<file path="src/rtl/lut_decoder_driver.sv">
// lut_decoder_driver
// Sequential stimulus source for the BKM LUT decoder. Sweeps every legal
// (mode, format, n, d_x_n, d_y_n) combination, innermost d_y first, and presents
// one vector per transfer on a valid/ready interface.
//
// Ports:
//   clk        - single clock, rising edge
//   arst       - asynchronous reset, active-low
//   srst       - synchronous reset, active-high, same effect as arst
//   enable     - global clock enable; 0 freezes all state
//   start      - begin a sweep (honoured in IDLE or DONE only)
//   ready      - consumer accepts the current vector
//   valid      - current vector is valid
//   tb_mode    - 0 = E-mode, 1 = L-mode
//   tb_format  - operand format, 00/01/10
//   tb_n       - iteration index 0..N_LAST
//   tb_d_x_n   - BKM digit, 00=0, 01=+1, 11=-1
//   tb_d_y_n   - BKM digit, same encoding
//   vec_cnt    - accepted vectors since start (saturating)
//   busy       - sweep in progress
//   done       - sweep complete, held until next start or reset

module lut_decoder_driver #(
   parameter int unsigned WC     = 16,
   parameter int unsigned WD     = 64,
   parameter int unsigned LOG2N  = 6,
   parameter int unsigned N_LAST = 2**LOG2N - 1,
   parameter int unsigned WCNT   = 16
) (
   input  logic             clk,
   input  logic             arst,
   input  logic             srst,
   input  logic             enable,
   input  logic             start,
   input  logic             ready,
   output logic             valid,
   output logic             tb_mode,
   output logic [1:0]       tb_format,
   output logic [LOG2N-1:0] tb_n,
   output logic [1:0]       tb_d_x_n,
   output logic [1:0]       tb_d_y_n,
   output logic [WCNT-1:0]  vec_cnt,
   output logic             busy,
   output logic             done
);

   // WC/WD only keep vector sizing consistent with the decoder; nothing here depends on them.
   if (WC == 0 || WD == 0) begin : g_bad_width
   end

   localparam logic [LOG2N-1:0] NLast = LOG2N'(N_LAST);

   typedef enum logic [1:0] {StIdle, StRun, StDone} state_e;

   state_e state;
   logic   last_vec;

   // Digit order 00 -> 01 -> 11 -> 00.
   function automatic logic [1:0] next_digit(input logic [1:0] d);
      case (d)
         2'b00:   return 2'b01;
         2'b01:   return 2'b11;
         default: return 2'b00;
      endcase
   endfunction

   assign last_vec = tb_mode && (tb_format == 2'b10) && (tb_n == NLast) &&
                     (tb_d_x_n == 2'b11) && (tb_d_y_n == 2'b11);

   always_ff @(posedge clk or negedge arst) begin
      if (!arst) begin
         state     <= StIdle;
         valid     <= 1'b0;
         busy      <= 1'b0;
         done      <= 1'b0;
         vec_cnt   <= '0;
         tb_mode   <= 1'b0;
         tb_format <= 2'b00;
         tb_n      <= '0;
         tb_d_x_n  <= 2'b00;
         tb_d_y_n  <= 2'b00;
      end else if (srst) begin
         // Synchronous reset acts regardless of enable, like the async one.
         state     <= StIdle;
         valid     <= 1'b0;
         busy      <= 1'b0;
         done      <= 1'b0;
         vec_cnt   <= '0;
         tb_mode   <= 1'b0;
         tb_format <= 2'b00;
         tb_n      <= '0;
         tb_d_x_n  <= 2'b00;
         tb_d_y_n  <= 2'b00;
      end else if (enable) begin
         case (state)
            StIdle, StDone: begin
               if (start) begin
                  state     <= StRun;
                  valid     <= 1'b1;
                  busy      <= 1'b1;
                  done      <= 1'b0;
                  vec_cnt   <= '0;
                  tb_mode   <= 1'b0;
                  tb_format <= 2'b00;
                  tb_n      <= '0;
                  tb_d_x_n  <= 2'b00;
                  tb_d_y_n  <= 2'b00;
               end
            end
            StRun: begin
               // valid is always 1 in RUN, so ready alone marks a transfer.
               if (ready) begin
                  if (vec_cnt != '1) begin
                     vec_cnt <= vec_cnt + 1'b1;
                  end
                  if (last_vec) begin
                     state <= StDone;
                     valid <= 1'b0;
                     busy  <= 1'b0;
                     done  <= 1'b1;
                  end else if (tb_d_y_n != 2'b11) begin
                     tb_d_y_n <= next_digit(tb_d_y_n);
                  end else begin
                     tb_d_y_n <= 2'b00;
                     if (tb_d_x_n != 2'b11) begin
                        tb_d_x_n <= next_digit(tb_d_x_n);
                     end else begin
                        tb_d_x_n <= 2'b00;
                        if (tb_n != NLast) begin
                           tb_n <= tb_n + 1'b1;
                        end else begin
                           tb_n <= '0;
                           if (tb_format != 2'b10) begin
                              tb_format <= tb_format + 2'b01;
                           end else begin
                              tb_format <= 2'b00;
                              tb_mode   <= ~tb_mode;
                           end
                        end
                     end
                  end
               end
            end
            default: begin
               state <= StIdle;
               valid <= 1'b0;
               busy  <= 1'b0;
               done  <= 1'b0;
            end
         endcase
      end
   end

endmodule

</file>
<file path="config.mk">
export PLATFORM = asap7
export DESIGN_NAME = lut_decoder_driver
export DESIGN_NICKNAME = d
export VERILOG_FILES = /design/src/rtl/lut_decoder_driver.sv
export SDC_FILE = /design/constraint.sdc
export NUM_CORES = 1
export LEC_CHECK = 0
export BUFFER_PORTS_ARGS = -buffer_cell BUFx2_ASAP7_75t_R
export CAP_MARGIN = 10
export CORE_UTILIZATION = 51
export CORNER = TC
export DETAILED_ROUTE_END_ITERATION = 10
export PLACE_DENSITY_LB_ADDON = 0.12
export SYNTH_ARGS = -nofsm -noshare
export SYNTH_HDL_FRONTEND = slang
export SYNTH_SLANG_ARGS = --single-unit
</file>
<file path="constraint.sdc">
# times in ps, capacitances in fF
create_clock -name clk -period 270 [get_ports clk]
set_input_delay 54 -clock clk [delete_from_list [all_inputs] [get_ports clk]]
set_output_delay 54 -clock clk [all_outputs]
set_load 3 [all_outputs]
</file>
## Word-level counts from Yosys, hierarchy flattened

Index checks and enable logic that the tools add are counted.

- Eq/ne operators: 22
- Mux-type cells: 67
- Magnitude comparators: 0
- Shift-type cells: 0
- Multiply operators: 0
- Reduce and logical (&&, ||, !) cells: 17
- Add/sub/neg operators: 3
- Divide/modulo/power cells: 0
- Bitwise gates (word level): 1

Operators by type and width:

| cell | number |
|---|---|
| 16-bit two-way mux | 5 |
| 2-bit two-way mux | 25 |
| 6-bit two-way mux | 8 |
| 16-bit one-hot mux with 2 select lines | 1 |
| 3-bit != test, second input constant | 9 |
| 2-bit one-hot mux with 2 select lines | 6 |
| 1-bit two-way mux | 18 |
| 16-bit by 1-bit adder with 16-bit output, second input constant | 1 |
| 16-bit != test, second input constant | 1 |
| 6-bit one-hot mux with 2 select lines | 1 |
| 5-bit AND reduction | 2 |
| 9-bit AND reduction | 1 |
| 2-bit equality test, second input constant | 4 |
| 8-bit AND reduction | 1 |
| 7-bit AND reduction | 1 |
| 6-bit by 1-bit adder with 6-bit output, second input constant | 1 |
| 2-bit by 1-bit equality test with 1-bit output, second input constant | 3 |
| 6-bit equality test, second input constant | 1 |
| 2-bit logical NOT | 3 |
| 2-bit != test, second input constant | 3 |
| 6-bit != test, second input constant | 1 |
| 1-bit one-hot mux with 2 select lines | 3 |
| 6-bit AND reduction | 1 |
| 1-bit logical AND | 4 |
| 6 further kinds | 6 |

- Bits in registers: 33
- Bits in latches: 0
- RAM bits: 0
- Memories kept: 0
- Output and inout bits: 32
- Logic and storage cells: 119
- Input bits: 6
- Memory bits (read-only): 0

## Depth between registers and ports, before layout

Gate-level depths: netlist (run 1).

- Word-level depth: 10
- Depth in mapped cells: 7
- Depth with buffers taken out: 5

## Least setup slack after synthesis (run 1)

No wires, ideal clock.

- Kind: reg2reg
- Start: register vec_cnt[3]
- End: register vec_cnt[14]
- Path slack: -42.5 ps
- Setup time: 28.0 ps
- Cell stages (with the launch flop): 7
- Arrival time: 284.5 ps
- Period minus slack after synthesis: 312.5 ps
- Data required time: 242.0 ps
- Buffers on the path: 1
- Cell sequence: DFFASRHQNx1 > BUFx6f > OR5x1 > OR4x2 > OR4x1 > OR4x1 > OAI21x1

- Longest elaborated chain between the ends: 6
- Elaborated cells on any way between the ends: 9
- Classes of those cells: add/sub (1); eq/ne (2); mux (5); reduce/logical (1)

RTL lines:

| what | RTL line | RTL |
|---|---|---|
| from (decl) | 42 | `output logic [WCNT-1:0] vec_cnt,` |
| from (signal assigned) | 114 | `vec_cnt <= vec_cnt + 1'b1;` |
| 16-bit by 1-bit adder with 16-bit output | 114 |  |
| 16-bit two-way mux | 113 | `if (vec_cnt != '1) begin` |
| 16-bit two-way mux | 112 | `if (ready) begin` |
| 16-bit one-hot mux with 2 select lines | 95 | `case (state)` |
| 16-bit two-way mux | 94 | `end else if (enable) begin` |
| 16-bit two-way mux | 82 | `end else if (srst) begin` |

Parallel ways exist; a longest one is shown, timed or not. The select of a mux whose other input is x is not followed.
A chain may end at the register's enable or synchronous reset.

## Worst setup path after layout (run 1)

Same ends and word-level chain as after synthesis.

==> results by group, run 1 <==
Clock network
  – Worst-Skew Late Latency: 52 ps
  – CTS Hold Bufs: 0
  – Clock sink total: 31
  – Worst-path clk slew: 34 ps
  – Total CTS buffers: 5
  – CTS tree: done
  – Clock Tree Buf Depth: 2
  – Htree depth: 2
  – Root Buffer: BUFx2

Setup path
  – Crit path kind: flip-flop to flip-flop
  – CP Max Fanout: 4
  – Worst Path Required: 305 ps
  – Critical path's slowest cell: DFFASRHQNx1
  – Critical Path AT: 331 ps
  – CP Launch Type: flip-flop
  – Worst path max stage delay: 70 ps
  – CP Capture Type: flip-flop
  – Worst-path cell chain: BUFx3, OR5x1, OR4x2, OR4x1, OR4x1, OAI21x1
  – Critical path's most frequent cell: OR4x1

Floorplan
  – Chip Width: 9.65 µm
  – Starting density of the core: 51.8%
  – Num rows: 28
  – IO Pins: 38
  – Placeable Area: 57.6 µm²
  – Die area: 93.1 µm²
  – Die Y-Extent: 9.65 µm

Route
  – Number of detailed-route iterations in the first pass: 4
  – Final WL: 662 µm
  – Residual DRC: 0
  – WL/cell: 1.58 µm
  – Routed vias: 2702
  – Via/cell ratio: 6.43
  – Detailed Route Iter0 Violations: 29
  – Final ANT Viol Nets: 0

Global route
  – M4 usage: 2.63%
  – GR peak layer: M3
  – Total global routing track utilization: 9.12%
  – GRT overflow: 0
  – First-pass GRT wire length: 1080 µm
  – M3 Usage GRT: 19.9%
  – Largest net degree at the start of global routing: 32
  – Vias in the first global route: 2518
  – M2 Resource Use GR: 19.0%

STA
  – Crit share post-route: 110%
  – Least-Margin Pin Slew: 137 ps
  – Endpoints failing hold: 0
  – FMAX: 3380 MHz
  – Final Critical Period: 296 ps
  – Hold slack: 18.9 ps
  – Slew headroom: 57.2%
  – Setup violators final: 13
  – Final WS setup: -25.8 ps
  – Clk_skew: 5.36 ps
  – Pins Over Slew Limit: 0
  – RSZ-0062 raised after global routing: true

Power and ir drop
  – Max rail drop VDD: 0.00221 V
  – Leakage: 38.5 nW
  – Cell Pwr Density: 7390 nW/µm²
  – Tot Pwr: 313 µW

Logic synthesis
  – Largest family of logic cells by synthesized area: simple AND/OR/NAND/NOR gates
  – Seq/Total Area, Yosys: 39.4%
  – Synth Cell Area: 29.8 µm²
  – Mean Syn Cell Area: 0.131 µm²
  – Synth cell types: 30
  – Top FF cell, synth: DFFASRHQNx1
  – Cell count after synthesis: 227
  – #FFs+latches synth: 31
  – XOR/XNOR Fraction of Synth Area: 0.538%
  – Synth Warn #: 1
  – Asr flop ratio synth: 100%
  – Simple-Gate Fraction of Synth Area: 26.5%
  – Compound-gate portion of the synthesized area: 24.6%
  – Adder-Cell Fraction of Synth Area: 0%

Hold path
  – Hold Path Class: primary input to async pin

Cells and area
  – Nets: 369
  – Commonest non-fill, non-tap cell in the layout: BUFx3
  – Syn-to-layout area delta: 41.8%
  – Share of cells above drive strength 1: 41.5%
  – Fin util: 73.5%
  – Commonest cells after routing, fill and taps aside: BUFx3 (69), BUFx2 (42), INVx1 (32)
  – Antenna Diode Count: 0
  – Finished Layout Cells: 420

Run
  – Max cap viols: 0

Place
  – # port buffers: 37
  – Final Wtd Congestion: 0.578
  – Placed Cells: 400
  – DPL Wire Length: 493 µm

Outcome
  – Status: finished, violations left
  – Failing checks: setup timing
synth_stat cells (6+ instances only):
cell type    instances  share of area, %
NAND2x1              9               2.6
OR3x1               16               4.7
OR4x1               10               3.4
AND4x1               6               2.1
OA21x2               8               2.7
AO21x1              16               4.7
OAI22x1              7               3.4
AND2x2               6               1.8
DFFASRHQNx1         31                39
BUFx2                9               2.2
AOI21x1             10               3.9
NOR2x1              10               2.9
OAI21x1             13               5.1
INVx1               34               5.0
AND3x1               9               2.6
layout make-up:
cell class	instances	area, µm²
Fill cell	333	15.3
Clock buffer	7	0.744
Sequential cell	31	11.8
Inverter	34	1.52
Clock inverter	1	0.0729
Tie cell	31	1.36
Multi-Input combinational cell	150	15.9
Timing Repair Buffer	110	9.32
Tap cell	56	1.63
flip-flops by register name, summed over array words and instances, names as in the netlist:
signal and count:
tb_n 6, vec_cnt 16, state 2, tb_d_y_n 2, tb_d_x_n 2, tb_format 2
tb_mode 1
path summary, 6_finish.rpt:
check,startpoint,to,slack [ps],depth (start not counted)
max,vec_cnt[3]$_DFFE_PN0P_,vec_cnt[14]$_DFFE_PN0P_,-26,6
min,arst,vec_cnt[11]$_DFFE_PN0P_,19,1
max reg2reg,vec_cnt[3]$_DFFE_PN0P_,vec_cnt[14]$_DFFE_PN0P_,-26,6
min reg2reg,tb_n[5]$_DFFE_PN0P_,tb_n[5]$_DFFE_PN0P_,59,1
max in group asynchronous,arst,tb_d_x_n[1]$_DFFE_PN0P_,218,1
min in group clk,tb_n[5]$_DFFE_PN0P_,tb_n[5]$_DFFE_PN0P_,59,1
metal layers:
layer | up-vias | wire length [µm]
M1 | 1046 | -
M2 | 1471 | 238
M3 | 155 | 344
M4 | 30 | 52
M5 | 0 | 27
M6 | 0 | 0
M7 | - | 0
critical path: cells and delay by family (launching register included):
kind / cells / cell delay [ps]
AOI/OAI and AO/OA: 1 / 9
buffers and inverters: 1 / 25
and+or+nand+nor: 4 / 174
DFF: 1 / 70
what timing repair did:
action	4_1_cts	5_1_grt
resized for setup	3	0
setup buffers	3	7
setup endpoints to repair	21	28
pin swaps	2	7
cloned	1	1
cell families after synthesis:
| logic type | after synthesis |
|---|---|
| AOI/OAI and AO/OA | 65 |
| buffers and inverters | 47 |
| and+or+nand+nor | 82 |
| xor gates and xnor gates | 1 |
| DFF | 31 |
| other | 1 |
power by group:
group	total (mW)	switching, mW	internal (mW)	leakage (nW)
combinational	0.116	0.0631	0.0531	33.0
sequential	0.0987	0.00656	0.0922	4.48
clock	0.0977	0.0496	0.0481	0.964
total	0.313	0.119	0.193	38.5
metrics by stage:
step	setup TNS, ps	area, µm²	setup WS (ps)
finish	-86.4	42.3	-25.8
global route	-182	42.3	-30.5
CTS	-64.5	41.6	-24.3
detailed placement	-205	40.3	-23.0
global placement	-170	40.3	-20.3
floorplan	-264	31.6	-32.3
Power figures use the tool's default switching activity.
==> inputs of run 2 (changes only) <==
- CORE_UTILIZATION: 51 -> 55
- clock period: 270 -> 300 ps (I/O delays scaled with it)
==> run 2 against run 1 <==
Net effect:
- the run now ends clean
- wire length decreased by 3.5%
- first-iteration DRC count decreased by 17%
- sequential cell count unchanged
- non-clock buffer count decreased by 40
- critical path depth unchanged
- largest power group unchanged
- highest routed layer unchanged
==> results by group, run 2 (same netlist as run 1, synthesis figures left out) <==
Outcome
  – Status: completed (was finished, violations left)

Global route
  – Largest net degree at the start of global routing: 32 (unchanged)
  – GRT overflow: 0 (unchanged)
  – Vias in the first global route: 2288 (was 2518)
  – Total global routing track utilization: 9.13% (was 9.12%)
  – First-pass GRT wire length: 1040 µm (was 1080 µm)

Place
  – Pre-CTS setup slack: 3.57 ps (was -23.0 ps)
  – # port buffers: 37 (unchanged)
  – Final Wtd Congestion: 0.564 (was 0.578)
  – Placed inst area: 37.0 µm² (was 40.3 µm²)
  – DPL Wire Length: 479 µm (was 493 µm)

Floorplan
  – Num rows: 26 (was 28)
  – Starting density of the core: 58.3% (was 51.8%)
  – IO Pins: 38 (unchanged)
  – Chip Width: 9.36 µm (was 9.65 µm)
  – Die Y-Extent: 9.36 µm (was 9.65 µm)
  – Die area: 87.7 µm² (was 93.1 µm²)
  – Placeable Area: 51.2 µm² (was 57.6 µm²)

Route
  – WL/cell: 1.71 µm (was 1.58 µm)
  – Residual DRC: 0 (unchanged)
  – Final WL: 639 µm (was 662 µm)
  – Number of detailed-route iterations in the first pass: 3 (was 4)
  – Routed vias: 2563 (was 2702)
  – Via/cell ratio: 6.85 (was 6.43)
  – Detailed Route Iter0 Violations: 24 (was 29)
  – Final ANT Viol Nets: 0 (unchanged)

Cells and area
  – Antenna Diode Count: 0 (unchanged)
  – Share of cells above drive strength 1: 33.2% (was 41.5%)
  – Syn-to-layout area delta: 27.7% (was 41.8%)
  – Commonest cells after routing, fill and taps aside: BUFx2 (42), INVx1 (33), BUFx3 (33) (was BUFx3 (69), BUFx2 (42), INVx1 (32))
  – Biggest register: vec_cnt (unchanged)
  – Fin util: 74.4% (was 73.5%)
  – Cell area after layout: 38.1 µm² (was 42.3 µm²)
  – Biggest regs: vec_cnt x16, tb_n x6 (unchanged)
  – Commonest non-fill, non-tap cell in the layout: BUFx2 (was BUFx3)
  – Nets: 327 (was 369)
  – Max reg flops: 16 (unchanged)

Setup path
  – Cell family with most CP delay: simple AND/OR/NAND/NOR gates (unchanged)
  – CP Capture Type: flip-flop (unchanged)
  – Worst Path Required: 332 ps (was 305 ps)
  – Worst path max stage delay: 83 ps (was 70 ps)
  – Critical Path AT: 326 ps (was 331 ps)
  – Critical path's slowest cell: DFFASRHQNx1 (unchanged)
  – CP Launch Type: flip-flop (unchanged)
  – Worst-path cell chain: AND2x2, AO32x1, OR2x2, BUFx3, AND4x1, OAI22x1 (was BUFx3, OR5x1, OR4x2, OR4x1, OR4x1, OAI21x1)
  – Crit path buffers/inverters: 1 (unchanged)
  – Crit path kind: flip-flop to flip-flop (unchanged)
  – CP Max Fanout: 14 (was 4)

STA
  – Final Critical Period: 294 ps (was 296 ps)
  – Setup violators final: 0 (was 13)
  – Pins Over Slew Limit: 0 (unchanged)
  – TNS Setup: 0 ps (was -86.4 ps)
  – FMAX: 3400 MHz (was 3380 MHz)
  – Final WS setup: 5.78 ps (was -25.8 ps)
  – Slew headroom: 56.2% (was 57.2%)
  – Clk_skew: 4.77 ps (was 5.36 ps)
  – Endpoints failing hold: 0 (unchanged)
  – Least-Margin Pin Slew: 140 ps (was 137 ps)
  – Crit share post-route: 98.1% (was 110%)

Power and ir drop
  – Max rail drop VDD: 0.00220 V (was 0.00221 V)
  – Cell Pwr Density: 7040 nW/µm² (was 7390 nW/µm²)
  – Tot Pwr: 268 µW (was 313 µW)
  – Leakage: 30.8 nW (was 38.5 nW)

Clock network
  – Worst-Skew Late Latency: 52 ps (about the same)
  – Worst-path clk slew: 34 ps (about the same)
  – Root Buffer: BUFx2 (unchanged)
  – Htree depth: 2 (unchanged)
  – Clock Tree Buf Depth: 2 (unchanged)
  – Clock sink total: 31 (unchanged)
  – Total CTS buffers: 5 (unchanged)
  – CTS tree: done (unchanged)

Run
  – Max cap viols: 0 (unchanged)

Hold path
  – Hold Path Class: primary input to async pin (unchanged)
-- run 2: cell types whose count changed in the layout (fill, tap and decap cells not counted), sizes merged --
cell	previous run	this run
BUF	117	77
OR4	13	12
OR2	5	4
-- run 2: worst reg2reg max path, stage delays in order (launching register included) --
cell and delay [ps]:
DFFASRHQNx1 83, AND2x2 33, AO32x1 34, OR2x2 43
BUFx3 39, AND4x1 25, OAI22x1 16
-- run 2: cell type report --
type / count / area, µm²
tie cells: 31 / 1.36
well taps: 52 / 1.52
clock inverters: 1 / 0.0729
repair buffers: 70 / 5.58
flip-flops and latches: 31 / 11.8
inverters: 34 / 1.50
multi-input cells: 148 / 15.6
fillers: 277 / 13.1
clock buffers: 7 / 0.744
-- run 2: report_power, final --
group          internal [mW]  switching [mW]  leakage [nW]
Combinational         0.0374          0.0534          25.3
Clock                 0.0433          0.0451         0.964
Sequential            0.0829         0.00599          4.48
Total                  0.164           0.104          30.8
-- run 2: final timing paths --
check	startpoint	to	slack (ps)	cells after the start
worst max-delay path	state[0]$_DFFE_PN0P_	tb_n[1]$_DFFE_PN0P_	6	6
min in group clk	srst	state[0]$_DFFE_PN0P_	53	4
max in group asynchronous	arst	tb_n[5]$_DFFE_PN0P_	241	1
worst min-delay path	arst	vec_cnt[1]$_DFFE_PN0P_	27	1
worst max register to register	state[0]$_DFFE_PN0P_	tb_n[1]$_DFFE_PN0P_	6	6
worst min register to register	tb_n[5]$_DFFE_PN0P_	tb_n[5]$_DFFE_PN0P_	59	1
-- run 2: layer usage --
metal / vias up / GRT usage [%] / wire length [µm]
M7: - / 0 / 0
M5: 0 / 2.30 / 18
M4: 28 / 2.86 / 70
M6: 0 / 0 / 0
M2: 1385 / 21.7 / 236
M1: 958 / - / -
M3: 192 / 17.6 / 313
-- run 2: through the flow --
| step | hold slack [ps] | instances |
|---|---|---|
| 4_1_cts | 28.5 | 373 |
| 3_5_place_dp | 60.7 | 365 |
| 5_1_grt | 28.8 | 374 |
| 3_3_place_gp | 59.4 | 365 |
| 6_report | 27.2 | 374 |
| 2_1_floorplan | 38.8 | 257 |
-- run 2: repair_timing --
item                       CTS  global route
resized for setup            0             2
hold buffers                 0             0
setup buffers                0             1
setup endpoints to repair    0            13
==> inputs of run 3 (changes only) <==
- clock period: 300 -> 310 ps (I/O delays scaled with it)
==> run 3 against run 2 <==
Net effect:
- via count grew 0.12%
- clock skew fell by 0.35 ps
- final area fell by 1.4%
- wire length down 0.78%
- core utilization down 1.0 points
- setup slack got worse by 0.33 ps
- non-clock buffer count is 4 lower
- cell count decreased by 1.1%
- sequential power is 2.6% lower
- total power is 5.1% lower
- critical path type unchanged
- highest routed layer unchanged
==> results by group, run 3 (same netlist as run 1, synthesis figures left out) <==
Floorplan
  – Die Y-Extent: 9.36 µm (unchanged)
  – Die area: 87.7 µm² (unchanged)
  – Chip Width: 9.36 µm (unchanged)
  – Placeable Area: 51.2 µm² (unchanged)
  – IO Pins: 38 (unchanged)
  – Starting density of the core: 58.3% (unchanged)
  – Num rows: 26 (unchanged)

Power and ir drop
  – Cell Pwr Density: 6770 nW/µm² (was 7040 nW/µm²)
  – Comb power frac: 33.8% (was 33.9%)
  – Switching power: 98.0 µW (was 104 µW)
  – Switching Share: 38.5% (was 39.0%)
  – Pint: 156 µW (was 164 µW)
  – Seq pwr share: 34.0% (was 33.2%)
  – Clock power frac: 32.2% (was 33.0%)
  – Leakage: 29.9 nW (was 30.8 nW)
  – Max rail drop VDD: 0.00203 V (was 0.00220 V)
  – Tot Pwr: 254 µW (was 268 µW)

STA
  – RSZ-0062 raised after global routing: false
  – Pins Over Slew Limit: 0 (unchanged)
  – Hold slack: 29.8 ps (was 27.2 ps)
  – Least-Margin Pin Slew: 137 ps (was 140 ps)
  – TNS Setup: 0 ps (unchanged)
  – Endpoints failing hold: 0 (unchanged)
  – FMAX: 3280 MHz (was 3400 MHz)
  – Setup violators final: 0 (unchanged)
  – Crit share post-route: 98.2% (was 98.1%)
  – Slew headroom: 57.1% (was 56.2%)
  – Final Critical Period: 305 ps (was 294 ps)
  – Clk_skew: 4.42 ps (was 4.77 ps)

Global route
  – Largest net degree at the start of global routing: 32 (unchanged)
  – Vias in the first global route: 2195 (was 2288)
  – First-pass GRT wire length: 1020 µm (was 1040 µm)
  – Total global routing track utilization: 8.97% (was 9.13%)
  – GRT overflow: 0 (unchanged)

Clock network
  – CTS tree: done (unchanged)
  – Worst-path clk slew: 30 ps (was 34 ps)
  – Post-CTS sizing: 0 (unchanged)
  – CTS Hold Bufs: 0 (unchanged)
  – Clock Tree Buf Depth: 2 (unchanged)
  – Htree depth: 2 (unchanged)
  – Clock sink total: 31 (unchanged)
  – Total CTS buffers: 5 (unchanged)
  – Setup Buffers After CTS: 0 (unchanged)
  – Root Buffer: BUFx2 (unchanged)
  – Worst-Skew Late Latency: 51 ps (was 52 ps)

Place
  – Placed Cells: 362 (was 365)
  – # port buffers: 37 (unchanged)
  – DPL Wire Length: 466 µm (was 479 µm)
  – Final Wtd Congestion: 0.546 (was 0.564)

Setup path
  – Critical path's most frequent cell: OR4x1
  – Critical path's slowest cell: DFFASRHQNx1 (unchanged)
  – CP Max Fanout: 6 (was 14)
  – Crit path buffers/inverters: 0 (was 1)
  – Worst Path Required: 343 ps (was 332 ps)
  – Cell family with most CP delay: simple AND/OR/NAND/NOR gates (unchanged)
  – CP Launch Type: flip-flop (unchanged)
  – Flop2flop setup slack: 5 ps (was 6 ps)
  – Crit path kind: flip-flop to flip-flop (unchanged)
  – Critical Path AT: 337 ps (was 326 ps)
  – Worst-path cell chain: OR5x1, OR4x2, OR4x1, OR4x1, OAI21x1 (was AND2x2, AO32x1, OR2x2, BUFx3, AND4x1, OAI22x1)
  – CP Capture Type: flip-flop (unchanged)
  – Worst path max stage delay: 70 ps (was 83 ps)
  – Worst reg2reg endpoint: vec_cnt[14]$_DFFE_PN0P_ (was tb_n[1]$_DFFE_PN0P_)
  – Worst r2r src: vec_cnt[4]$_DFFE_PN0P_ (was state[0]$_DFFE_PN0P_)
  – Worst r2r path cells: 5 (was 6)

Cells and area
  – Max reg flops: 16 (unchanged)
  – Share of cells above drive strength 1: 31.8% (was 33.2%)
  – Fin util: 73.4% (was 74.4%)
  – Antenna Diode Count: 0 (unchanged)
  – Biggest regs: vec_cnt x16, tb_n x6 (unchanged)
  – Multi-input gate area: 15.4 µm² (was 15.6 µm²)
  – Commonest non-fill, non-tap cell in the layout: BUFx2 (unchanged)
  – Commonest cells after routing, fill and taps aside: BUFx2 (43), INVx1 (34), DFFASRHQNx1 (31), TIEHIx1 (31), BUFx3 (29) (was BUFx2 (42), INVx1 (33), BUFx3 (33))
  – Syn-to-layout area delta: 26.0% (was 27.7%)
  – Biggest register: vec_cnt (unchanged)
  – Fill count: 312 (was 277)
  – Sequential standard cell area: 11.8 µm² (unchanged)
  – Finished Layout Cells: 370 (was 374)
  – Nets: 323 (was 327)

Route
  – Final ANT Viol Nets: 0 (unchanged)
  – Routed vias: 2566 (was 2563)
  – WL/cell: 1.71 µm (about the same)
  – Via/cell ratio: 6.94 (was 6.85)
  – Final WL: 634 µm (was 639 µm)
  – Residual DRC: 0 (unchanged)
  – Detailed Route Iter0 Violations: 26 (was 24)
  – Number of detailed-route iterations in the first pass: 3 (unchanged)

Hold path
  – Hold Path Class: primary input to async pin (unchanged)

Outcome
  – Status: completed (unchanged)

Run
  – Max cap viols: 0 (unchanged)
run 3: power by group through the flow:
stage	clock [mW]	combinational, mW	sequential, mW
6_report	0.0819	0.0860	0.0866
3_3_place_gp	0	0.0849	0.0891
2_1_floorplan	0	0.0590	0.0912
3_5_place_dp	0	0.0854	0.0889
4_1_cts	0.0821	0.0856	0.0866
5_1_grt	0.0863	0.0899	0.0871
run 3: through the flow:
stage	area [µm²]	setup WS, ps
floorplan	31.1	1.07
global placement	36.8	12.1
detailed placement	36.8	6.33
CTS	37.6	8.12
global route	37.6	0.0562
finish	37.6	5.45
run 3: final cells by class:
cell class                 instances  share of cell area [%]
multi-input combinational        148                    41.1
sequential                        31                    31.3
tie                               31                    3.61
tap                               52                    4.04
clock buffer                       8                    2.10
inverter                          34                    3.96
timing repair buffer              66                    13.9
run 3: how the worst max path moves through the flow:
stage	start	to	cells past startpoint
2_1_floorplan	vec_cnt[3]$_DFFE_PN0P_	vec_cnt[14]$_DFFE_PN0P_	6
3_3_place_gp	vec_cnt[7]$_DFFE_PN0P_	vec_cnt[4]$_DFFE_PN0P_	5
3_5_place_dp	vec_cnt[7]$_DFFE_PN0P_	vec_cnt[8]$_DFFE_PN0P_	5
4_1_cts	vec_cnt[7]$_DFFE_PN0P_	vec_cnt[8]$_DFFE_PN0P_	5
5_1_grt	vec_cnt[4]$_DFFE_PN0P_	vec_cnt[14]$_DFFE_PN0P_	5
6_report	vec_cnt[4]$_DFFE_PN0P_	vec_cnt[14]$_DFFE_PN0P_	5
run 3: layer usage:
layer	up-vias	routed length, µm	track usage, %
M5	0	22	2.94
M6	0	0	0
M2	1368	243	22.5
M4	25	76	2.72
M7	-	0	0
M3	222	292	16.0
M1	951	-	-
